## src/rtl/led_fade.sv

```systemverilog
// led_fade: PWM fade-out stage behind the LED chaser.
// A lit pattern bit drives its LED full-on. A cleared bit lets the LED decay
// in fixed steps, which leaves a trailing "comet" tail behind the chaser.
// All channels share one PWM counter and one decay prescaler.

// Per-channel brightness level, period-aligned duty shadow and PWM compare.
module led_fade_lane #(
  parameter int PWM_BITS   = 8,
  parameter int DECAY_STEP = 32
) (
  input  logic                i_clk,
  input  logic                i_rst,
  input  logic                i_on,
  input  logic                i_period_end,
  input  logic                i_decay_tick,
  input  logic [PWM_BITS-1:0] i_pwm_cnt,
  output logic                o_led
);
  localparam logic [PWM_BITS-1:0] MAX  = '1;
  localparam logic [PWM_BITS-1:0] STEP = PWM_BITS'(DECAY_STEP);

  logic [PWM_BITS-1:0] level;
  logic [PWM_BITS-1:0] duty;

  // Brightness: re-light beats decay, and decay saturates at zero.
  always_ff @(posedge i_clk or posedge i_rst) begin
    if (i_rst)             level <= '0;
    else if (i_on)         level <= MAX;
    else if (i_decay_tick) level <= (level > STEP) ? level - STEP : '0;
  end

  // Duty only changes on the edge where the PWM counter wraps, so no runt pulses.
  always_ff @(posedge i_clk or posedge i_rst) begin
    if (i_rst)             duty <= '0;
    else if (i_period_end) duty <= level;
  end

  // Registered PWM compare; MAX is forced fully on rather than MAX/(MAX+1).
  always_ff @(posedge i_clk or posedge i_rst) begin
    if (i_rst) o_led <= 1'b0;
    else       o_led <= (duty == MAX) || (i_pwm_cnt < duty);
  end
endmodule

// Top: shared PWM counter and decay prescaler, plus one lane per LED.
module led_fade #(
  parameter int N_LEDS     = 4,
  parameter int PWM_BITS   = 8,
  parameter int DECAY_DIV  = 16,
  parameter int DECAY_STEP = 32
) (
  input  logic              i_clk,
  input  logic              i_rst,
  input  logic [N_LEDS-1:0] i_pattern,
  output logic [N_LEDS-1:0] o_led
);
  localparam int                  DW    = (DECAY_DIV > 1) ? $clog2(DECAY_DIV) : 1;
  localparam logic [PWM_BITS-1:0] MAX   = '1;
  localparam logic [DW-1:0]       DLAST = DW'(DECAY_DIV - 1);

  logic [PWM_BITS-1:0] pwm_cnt;
  logic [DW-1:0]       dcnt;
  logic                period_end;
  logic                decay_tick;

  assign period_end = (pwm_cnt == MAX);
  assign decay_tick = period_end && (dcnt == DLAST);

  // Free-running PWM counter; natural wrap at MAX.
  always_ff @(posedge i_clk or posedge i_rst) begin
    if (i_rst) pwm_cnt <= '0;
    else       pwm_cnt <= pwm_cnt + 1'b1;
  end

  // Decay prescaler counts PWM periods, wrapping at DECAY_DIV-1.
  always_ff @(posedge i_clk or posedge i_rst) begin
    if (i_rst)           dcnt <= '0;
    else if (period_end) dcnt <= (dcnt == DLAST) ? '0 : dcnt + 1'b1;
  end

  for (genvar k = 0; k < N_LEDS; k++) begin : g_lane
    led_fade_lane #(
      .PWM_BITS  (PWM_BITS),
      .DECAY_STEP(DECAY_STEP)
    ) u_lane (
      .i_clk       (i_clk),
      .i_rst       (i_rst),
      .i_on        (i_pattern[k]),
      .i_period_end(period_end),
      .i_decay_tick(decay_tick),
      .i_pwm_cnt   (pwm_cnt),
      .o_led       (o_led[k])
    );
  end
endmodule
```

## config.mk

```make
export PLATFORM = asap7
export DESIGN_NAME = led_fade
export DESIGN_NICKNAME = d
export VERILOG_FILES = /design/src/rtl/led_fade.sv
export SDC_FILE = /design/constraint.sdc
export NUM_CORES = 1
export LEC_CHECK = 0
export ABC_CLOCK_PERIOD_IN_PS = 300
export BUFFER_PORTS_ARGS = -buffer_cell BUFx2_ASAP7_75t_R
export CAP_MARGIN = 10
export CORE_MARGIN = 0.5
export CORE_UTILIZATION = 50
export CORNER = TC
export DETAILED_ROUTE_END_ITERATION = 6
export PLACE_DENSITY = 0.73
export SYNTH_ARGS = -nofsm -noshare
export SYNTH_HDL_FRONTEND = slang
export SYNTH_SLANG_ARGS = --single-unit
export TNS_END_PERCENT = 30
```

## constraint.sdc

```tcl
# times in ps, capacitances in fF
create_clock -name i_clk -period 300 [get_ports i_clk]
set_input_delay 0 -clock i_clk [delete_from_list [all_inputs] [get_ports i_clk]]
set_output_delay 0 -clock i_clk [all_outputs]
set_load 5 [all_outputs]
```

==> results.tsv, run 1 <==
metric	value	unit
drc	0	
area_delta_synth_final	17.0	%
drv_slew	0	
pwr-share-comb	6.3	%
htree_levels	2	
viasPerCell	6.23	
ys_ff_latch	48	
synth_area	34.8	µm²
cts_root_buffer	BUFx2	
clock_path_buffers	2	
max_freq	3640	MHz
routed_wl	490	µm
maxCapViolCount	0	
status	finished, final reports clean	
power_switching	0.0657	mW
synth_cell_types	31	
synth_top_cell_area_share	52.3	%
yosys_warnings	1	
grt_pass1_wl	850	µm
ir_worst_vdd	2.68	mV
synthTopCellsByArea	DFFASRHQNx1, OA21x2, OR3x1	
gp_congestion	0.540	
rrSetupSlack	26	ps
final_nets	301	
grt_pass1_vias	1954	
r2r_end	g_lane[1].u_lane.duty[6]$_DFFE_PP0P_	
path_class	flip-flop to flip-flop	
end_kind	flip-flop	
async_flop_share	100	%
synthTopCellsByCount	DFFASRHQNx1, INVx1, OR3x1	
clkTransAtPathRegs	40	ps
io_buffers	9	
drt-pass1-iter-count	4	
synth_most_common_cell	DFFASRHQNx1	
diodes	0	
setup_viol	0	
dieHeight	9.34	µm
power.density	5610	nW/µm²
ios	10	
p_sw_share	28.8	%
seq_power_share	54.5	%
fin_crit_sh	91.5	%
worstMarginPinSlew	200	ps
clockPowerShare	39.2	%
min_path_type	input pin to async pin	
p_int	0.162	mW
fin_skew	5.60	ps
cts_tree	done	
synth_cells	220	
critPathRequiredTime	339	ps
power.leakage	30.7	nW
ys_seq_area_share	52.3	%
syn-mean-instance-area	0.158	µm²
final_hold_viol_count	0	
die_w	9.34	µm
path_max_fanout	14	
drive_gt1_share	31.2	%
final_core_util	60.8	%
worst_slew_margin_rel	37.6	%
grt.overflow.total	0	
synthFlopType	DFFASRHQNx1	
cts_sinks	48	
r2r-start	pwm_cnt[1]$_DFF_PP0_	
routedWlPerCell	1.38	µm
grt_max_degree	49	
cts_buffers	5	
synth_largest_area_cell	DFFASRHQNx1	
dp_hpwl	349	µm
arrival	313	ps
core.rowCount	30	
rsz0062_at_grt	no	
core	66.9	µm²
dieArea	87.2	µm²
drtIter0Drc	52	
reg2reg_depth	4	
start_util	52.0	%
ant_nets	0	
fin_setup_tns	0	ps
vias	2210	
start_kind	flip-flop	
grtUsageTotal	7.49	%
insertion_delay	55	ps
fin_crit	274	ps
cts_setup_buffers	0	
layout by cell type, fill, tap and decap left out, types with 7 or more instances in the layout:
master,netlist,final
OAI21x1,10,10
BUFx2,7,32
DFFASRHQNx1,48,48
AOI21x1,11,11
TIEHIx1,1,48
INVx1,26,25
AND4x1,8,8
BUFx3,3,7
NAND2x1,8,8
OR3x1,18,18
OA21x2,16,16
AND2x2,12,12
final cells by class:
class | instances | area (µm²)
fill | 362 | 26.2
sequential | 48 | 18.2
multi-input combinational | 133 | 14.3
timing repair buffer | 33 | 2.51
tie | 48 | 2.10
tap | 60 | 1.75
inverter | 26 | 1.15
clock buffer | 7 | 0.642
metrics by stage:
step / instances / power, mW / setup slack [ps] / cell area [µm²] / hold WS [ps]
final: 355 / 0.228 / 25.5 / 40.7 / 2.39
after global placement: 331 / 0.140 / 33.3 / 38.8 / 29.0
after CTS: 354 / 0.229 / 26.3 / 40.6 / 0.402
after global routing: 355 / 0.235 / 19.9 / 40.7 / 7.02
after detailed placement: 331 / 0.140 / 30.7 / 38.8 / 29.4
after floorplan: 267 / 0.137 / 18.7 / 36.8 / 7.38
power by group through the flow:
stage	logic (mW)	clock network [mW]	registers [mW]
finish	0.0143	0.0895	0.124
global route	0.0154	0.0956	0.124
CTS	0.0139	0.0908	0.124
detailed placement	0.0105	0	0.129
global placement	0.0105	0	0.129
floorplan	0.00816	0	0.129
state kept, by name, summed over array words and instances, names as in the netlist:
name                 flops
dcnt                     4
g_lane.u_lane.duty      16
g_lane.u_lane.level     16
g_lane.u_lane.o_led      4
pwm_cnt                  8
layer usage:
layer / GRT usage [%] / wire (µm)
M6: 0 / 0
M2: 18.2 / 197
M3: 14.8 / 250
M5: 2.01 / 7
M7: 0 / 0
M4: 1.88 / 35
worst max-delay path: stages, from the launching register on:
cell and delay (ps):
DFFASRHQNx1 80, OR5x1 59, BUFx3 31, NOR2x1 49, OA21x2 38
worst max-delay path by stage:
| stage | start | to | cells after the start |
|---|---|---|---|
| 2_1_floorplan | pwm_cnt[0]$_DFF_PP0_ | dcnt[3]$_DFFE_PP0P_ | 6 |
| 3_3_place_gp | pwm_cnt[4]$_DFF_PP0_ | dcnt[0]$_DFFE_PP0P_ | 4 |
| 3_5_place_dp | pwm_cnt[1]$_DFF_PP0_ | dcnt[0]$_DFFE_PP0P_ | 4 |
| 4_1_cts | pwm_cnt[1]$_DFF_PP0_ | g_lane[1].u_lane.duty[6]$_DFFE_PP0P_ | 4 |
| 5_1_grt | pwm_cnt[1]$_DFF_PP0_ | g_lane[1].u_lane.duty[4]$_DFFE_PP0P_ | 4 |
| 6_report | pwm_cnt[1]$_DFF_PP0_ | g_lane[1].u_lane.duty[6]$_DFFE_PP0P_ | 4 |
repair_timing:
action                    CTS  global route
hold buffers               16             1
gates resized for setup     0             0
hold endpoints to repair   64             2
logic make-up after synthesis:
logic type | share of synthesized area (%)
compound gates | 20.3
flops | 52.3
xor+xnor | 3.69
fa+ha+maj | 0.377
other cells | 0.126
buf+inv | 6.33
simple gates | 16.8
(Power assumes the default switching activity.)
==> run 2, diff against run 1 <==
- REMOVE_ABC_BUFFERS: not set -> 1
==> run 2 against run 1 <==
  * Clock skew up 1.6 ps
  * Sequential power about the same
  * Clock-buffer cell count did not move
  * First-iteration DRC count is 19% lower
  * Final cell count rose by 0.56%
  * Non-clock buffer count rose by 1
  * Combinational power about the same
  * Worst setup slack got worse by 14 ps
  * Register-to-register slack got worse by 14 ps
  * Utilization up 0.24 points
==> results.tsv, run 2 (synthesis gave the netlist of run 1 again) <==
metric	value	unit
grt.overflow.total	0	
n_fill_cell	338	
largestRegisters	g_lane.u_lane.duty x16, g_lane.u_lane.level x16, pwm_cnt x8	
worst_slew_margin_rel	37.1	%
max_freq	3470	MHz
grt_pass1_wl	856	µm
cts_root_buffer	BUFx2	
critPathRequiredTime	339	ps
fin_crit_sh	96.1	%
clkTransAtPathRegs	44	ps
cp-endpoint	g_lane[2].u_lane.level[5]$_DFFE_PP0P_	
reg2reg_depth	5	
cts-resized-gates	0	
grt_max_degree	49	
io_buffers	9	
most-common-layout-cells	DFFASRHQNx1, TIEHIx1, BUFx2, INVx1, OR3x1	
viasPerCell	6.17	
place_ws	26.1	ps
start_kind	flip-flop	
max_stage_delay	76	ps
final.setup.worst_slack	11.7	ps
drive_gt1_share	31.6	%
grtUsageTotal	7.54	%
routedWlPerCell	1.39	µm
drv_slew	0	
placedCellCount	332	
clock_path_buffers	2	
cp.depth	5	
core	66.9	µm²
path_class	flip-flop to flip-flop	
rsz0062_at_grt	no	
cts_sinks	48	
gp_congestion	0.566	
ios	10	
end_kind	flip-flop	
final_nets	302	
r2r_end	g_lane[2].u_lane.level[5]$_DFFE_PP0P_	
worstMarginPinSlew	201	ps
area_delta_synth_final	17.4	%
drt-pass1-iter-count	3	
layout.cells.non_filler	357	
start_util	52.0	%
final_core_util	61.0	%
min_path_type	input pin to async pin	
path_max_fanout	24	
dieArea	87.2	µm²
dp_hpwl	351	µm
crit_start	pwm_cnt[4]$_DFF_PP0_	
r2r-start	pwm_cnt[4]$_DFF_PP0_	
routed_wl	497	µm
dpl_cell_area	38.9	µm²
die_w	9.34	µm
cts_tree	done	
drc	0	
power.leakage	30.9	nW
timing.hold.ws	2.67	ps
status	finished, final reports clean	
power.density	5670	nW/µm²
crit_chain	OR5x1 > NOR3x1 > BUFx3 > OA211x2 > OR3x1	
arrival	327	ps
cts_setup_buffers	0	
ir_worst_vdd	2.03	mV
diodes	0	
setup_viol	0	
cpMaxStageDelayCell	DFFASRHQNx1	
fin_skew	7.16	ps
dieHeight	9.34	µm
crit_buf_inv	1	
final_area	40.8	µm²
fin_crit	288	ps
path_delay_family	simple AND/OR/NAND/NOR gates	
final_hold_viol_count	0	
grt_pass1_vias	1940	
rrSetupSlack	12	ps
vias	2201	
drtIter0Drc	42	
core.rowCount	30	
power.total	0.232	mW
cts_buffers	5	
ant_nets	0	
htree_levels	2	
maxCapViolCount	0	
fin_setup_tns	0	ps
insertion_delay	57	ps
## run 2: changes by cell type in the layout (fill, tap and decap cells not counted), sizes merged
cell and change:
BUF +1, INV +1
## run 2: metal layers
| metal | vias up | part of all wire, % | wire length, µm | track usage [%] |
|---|---|---|---|---|
| M7 | - | 0 | 0 | 0 |
| M6 | 0 | 0 | 0 | 0 |
| M5 | 0 | 1.2 | 6 | 1.76 |
| M4 | 7 | 6.4 | 32 | 2.07 |
| M3 | 75 | 49 | 246 | 14.3 |
| M2 | 1262 | 42 | 211 | 19.1 |
| M1 | 857 | - | - | - |
## run 2: what timing repair did
item | in CTS | in global routing
setup endpoints to repair | 0 | 0
endpoints found under the hold margin | 64 | 2
hold buffers | 16 | 1
## run 2: area by class of cell
type | count | area (µm²) | area share (%)
clock inverter | 1 | 0.0729 | 0.179
tie | 48 | 2.10 | 5.14
sequential | 48 | 18.2 | 44.6
inverter | 26 | 1.15 | 2.82
clock buffer | 7 | 0.642 | 1.57
multi-input combinational | 133 | 14.3 | 35.1
timing repair buffer | 34 | 2.60 | 6.35
tap | 60 | 1.75 | 4.28
## run 2: how the worst min path moves through the flow
stage / start / endpoint / slack [ps] / cells past startpoint
floorplan: i_pattern[0] / g_lane[0].u_lane.level[3]$_DFFE_PP0P_ / 7 / 2
global placement: i_pattern[2] / g_lane[2].u_lane.level[7]$_DFFE_PP0P_ / 30 / 3
detailed placement: i_pattern[0] / g_lane[0].u_lane.level[3]$_DFFE_PP0P_ / 29 / 3
CTS: i_pattern[1] / g_lane[1].u_lane.level[5]$_DFFE_PP0P_ / 0.3 / 4
global route: i_rst / pwm_cnt[7]$_DFF_PP0_ / 6 / 3
finish: i_rst / pwm_cnt[7]$_DFF_PP0_ / 3 / 3
## run 2: report_power, final
group          total [mW]         switching, mW  internal [mW]
combinational      0.0143                0.0104        0.00387
sequential          0.124  0.000000000000000141          0.124
clock              0.0929                0.0573         0.0356
## run 2: worst min-delay path, delay by kind of cell
kind,cells,cell delay (ps)
buffers and inverters,3,106
==> run 3, diff against run 2 <==
- PLACE_DENSITY: 0.73 -> 0.69
==> run 3 against run 2 <==
  * Sequential power about the same
  * Total power increased by 0.76%
  * Worst setup slack improved by 12 ps
  * Die area unchanged
  * Hold slack got worse by 1.3 ps
  * Via count increased by 3.8%
  * Combinational power about the same
  * Global-route usage increased by 0.37 points
  * Non-clock buffer count decreased by 1
  * Clock skew decreased by 0.78 ps
  * Largest power group unchanged
==> results.tsv, run 3 (synthesis gave the netlist of run 1 again) <==
metric	value	unit
htree_levels	2	
worst_slew_margin_rel	35.9	%
clkTransAtPathRegs	45	ps
maxCapViolCount	0	
r2r-start	pwm_cnt[1]$_DFF_PP0_	
use_m4	2.40	%
reg2reg_depth	4	
worstMarginPinSlew	205	ps
dp_hpwl	360	µm
gp_congestion	0.517	
path_class	flip-flop to flip-flop	
dieArea	87.2	µm²
grtUsageTotal	7.91	%
fin_skew	6.37	ps
busiest_layer	M2	
power.leakage	30.7	nW
largestRegisters	g_lane.u_lane.duty x16, g_lane.u_lane.level x16, pwm_cnt x8	
viasPerCell	6.42	
power.density	5720	nW/µm²
max_stage_delay	79	ps
rsz0062_at_grt	no	
start_util	52.0	%
cts_sinks	48	
r2r_end	dcnt[0]$_DFFE_PP0P_	
placedCellCount	331	
insertion_delay	57	ps
use_m2	20.5	%
grt_pass1_wl	888	µm
drc	0	
final_area	40.8	µm²
fin_crit	276	ps
cts_buffers	5	
cp-endpoint	dcnt[0]$_DFFE_PP0P_	
core	66.9	µm²
dieHeight	9.34	µm
grt.overflow.total	0	
grt_max_degree	49	
critPathRequiredTime	342	ps
die_w	9.34	µm
routedWlPerCell	1.46	µm
start_kind	flip-flop	
layout.cells.non_filler	356	
status	finished, final reports clean	
ios	10	
cts_setup_buffers	0	
crit_start	pwm_cnt[1]$_DFF_PP0_	
path_max_fanout	14	
ir_worst_vdd	2.14	mV
n_fill_cell	373	
routed_wl	520	µm
drt-pass1-iter-count	2	
gr-usage-m3	14.4	%
arrival	318	ps
final_core_util	60.9	%
drv_slew	0	
max_freq	3620	MHz
ant_nets	0	
setup_viol	0	
cts_tree	done	
cts-resized-gates	0	
end_kind	flip-flop	
drtIter0Drc	71	
final_hold_viol_count	0	
rrSetupSlack	24	ps
vias	2284	
cpMaxStageDelayCell	DFFASRHQNx1	
grt_pass1_vias	1933	
cts_root_buffer	BUFx2	
dpl_cell_area	38.8	µm²
min_path_type	input pin to async pin	
area_delta_synth_final	17.2	%
final_nets	301	
core.rowCount	30	
drive_gt1_share	31.4	%
crit_chain	OR5x1 > BUFx3 > NOR2x1 > XNOR2x2	
diodes	0	
timing.hold.ws	1.40	ps
most-common-layout-cells	DFFASRHQNx1, TIEHIx1, BUFx2, INVx1, OR3x1	
io_buffers	9	
clock_path_buffers	2	
fin_crit_sh	92.0	%
run 3: cell count changes in the layout (fill, tap and decap cells not counted):
cell   delta
BUFx3     -1
run 3: stage by stage:
| step | setup TNS (ps) | worst slack (ps) | power, mW |
|---|---|---|---|
| after floorplan | -58.3 | -9.54 | 0.137 |
| after global placement | 0 | 30.2 | 0.140 |
| after detailed placement | 0 | 27.9 | 0.140 |
| after CTS | 0 | 24.2 | 0.235 |
| after global routing | 0 | 16.0 | 0.241 |
| final | 0 | 24.0 | 0.233 |
run 3: cell type report:
type	count	area, µm²	area share (%)
tie cells	48	2.10	5.15
repair buffers	33	2.51	6.15
flip-flops and latches	48	18.2	44.7
inverters	26	1.15	2.83
clock inverters	1	0.0729	0.179
well taps	60	1.75	4.29
multi-input cells	133	14.3	35.2
clock buffers	7	0.642	1.57
run 3: how the worst min path moves through the flow:
stage	from	to	depth (start not counted)
after floorplan	i_pattern[0]	g_lane[0].u_lane.level[3]$_DFFE_PP0P_	2
after global placement	i_pattern[2]	g_lane[2].u_lane.level[3]$_DFFE_PP0P_	3
after detailed placement	i_pattern[2]	g_lane[2].u_lane.level[3]$_DFFE_PP0P_	3
after CTS	i_pattern[3]	g_lane[3].u_lane.level[5]$_DFFE_PP0P_	4
after global routing	i_rst	g_lane[2].u_lane.o_led$_DFF_PP0_	3
final	i_rst	g_lane[1].u_lane.o_led$_DFF_PP0_	3
run 3: critical path: cells and delay by family (launching register included):
kind	cells	cell delay [ps]
flip-flops	1	79
XOR/XNOR	1	42
buffers and inverters	1	31
AND/OR/NAND/NOR	2	109
run 3: routing by layer:
layer | up-vias | wire [µm]
M1 | 855 | -
M2 | 1317 | 217
M3 | 101 | 254
M4 | 11 | 40
M5 | 0 | 7
M6 | 0 | 0
M7 | - | 0
run 3: power breakdown:
group | internal [mW] | leakage, nW | switching [mW] | total (mW)
registers | 0.124 | 8.03 | 0.000000000000000144 | 0.124
logic | 0.00387 | 21.9 | 0.0105 | 0.0144
clock network | 0.0356 | 0.793 | 0.0590 | 0.0946
run 3: what timing repair did:
action,in CTS,in global routing
hold buffers,16,1
endpoints found under the setup margin,0,0
hold endpoints to repair,64,2
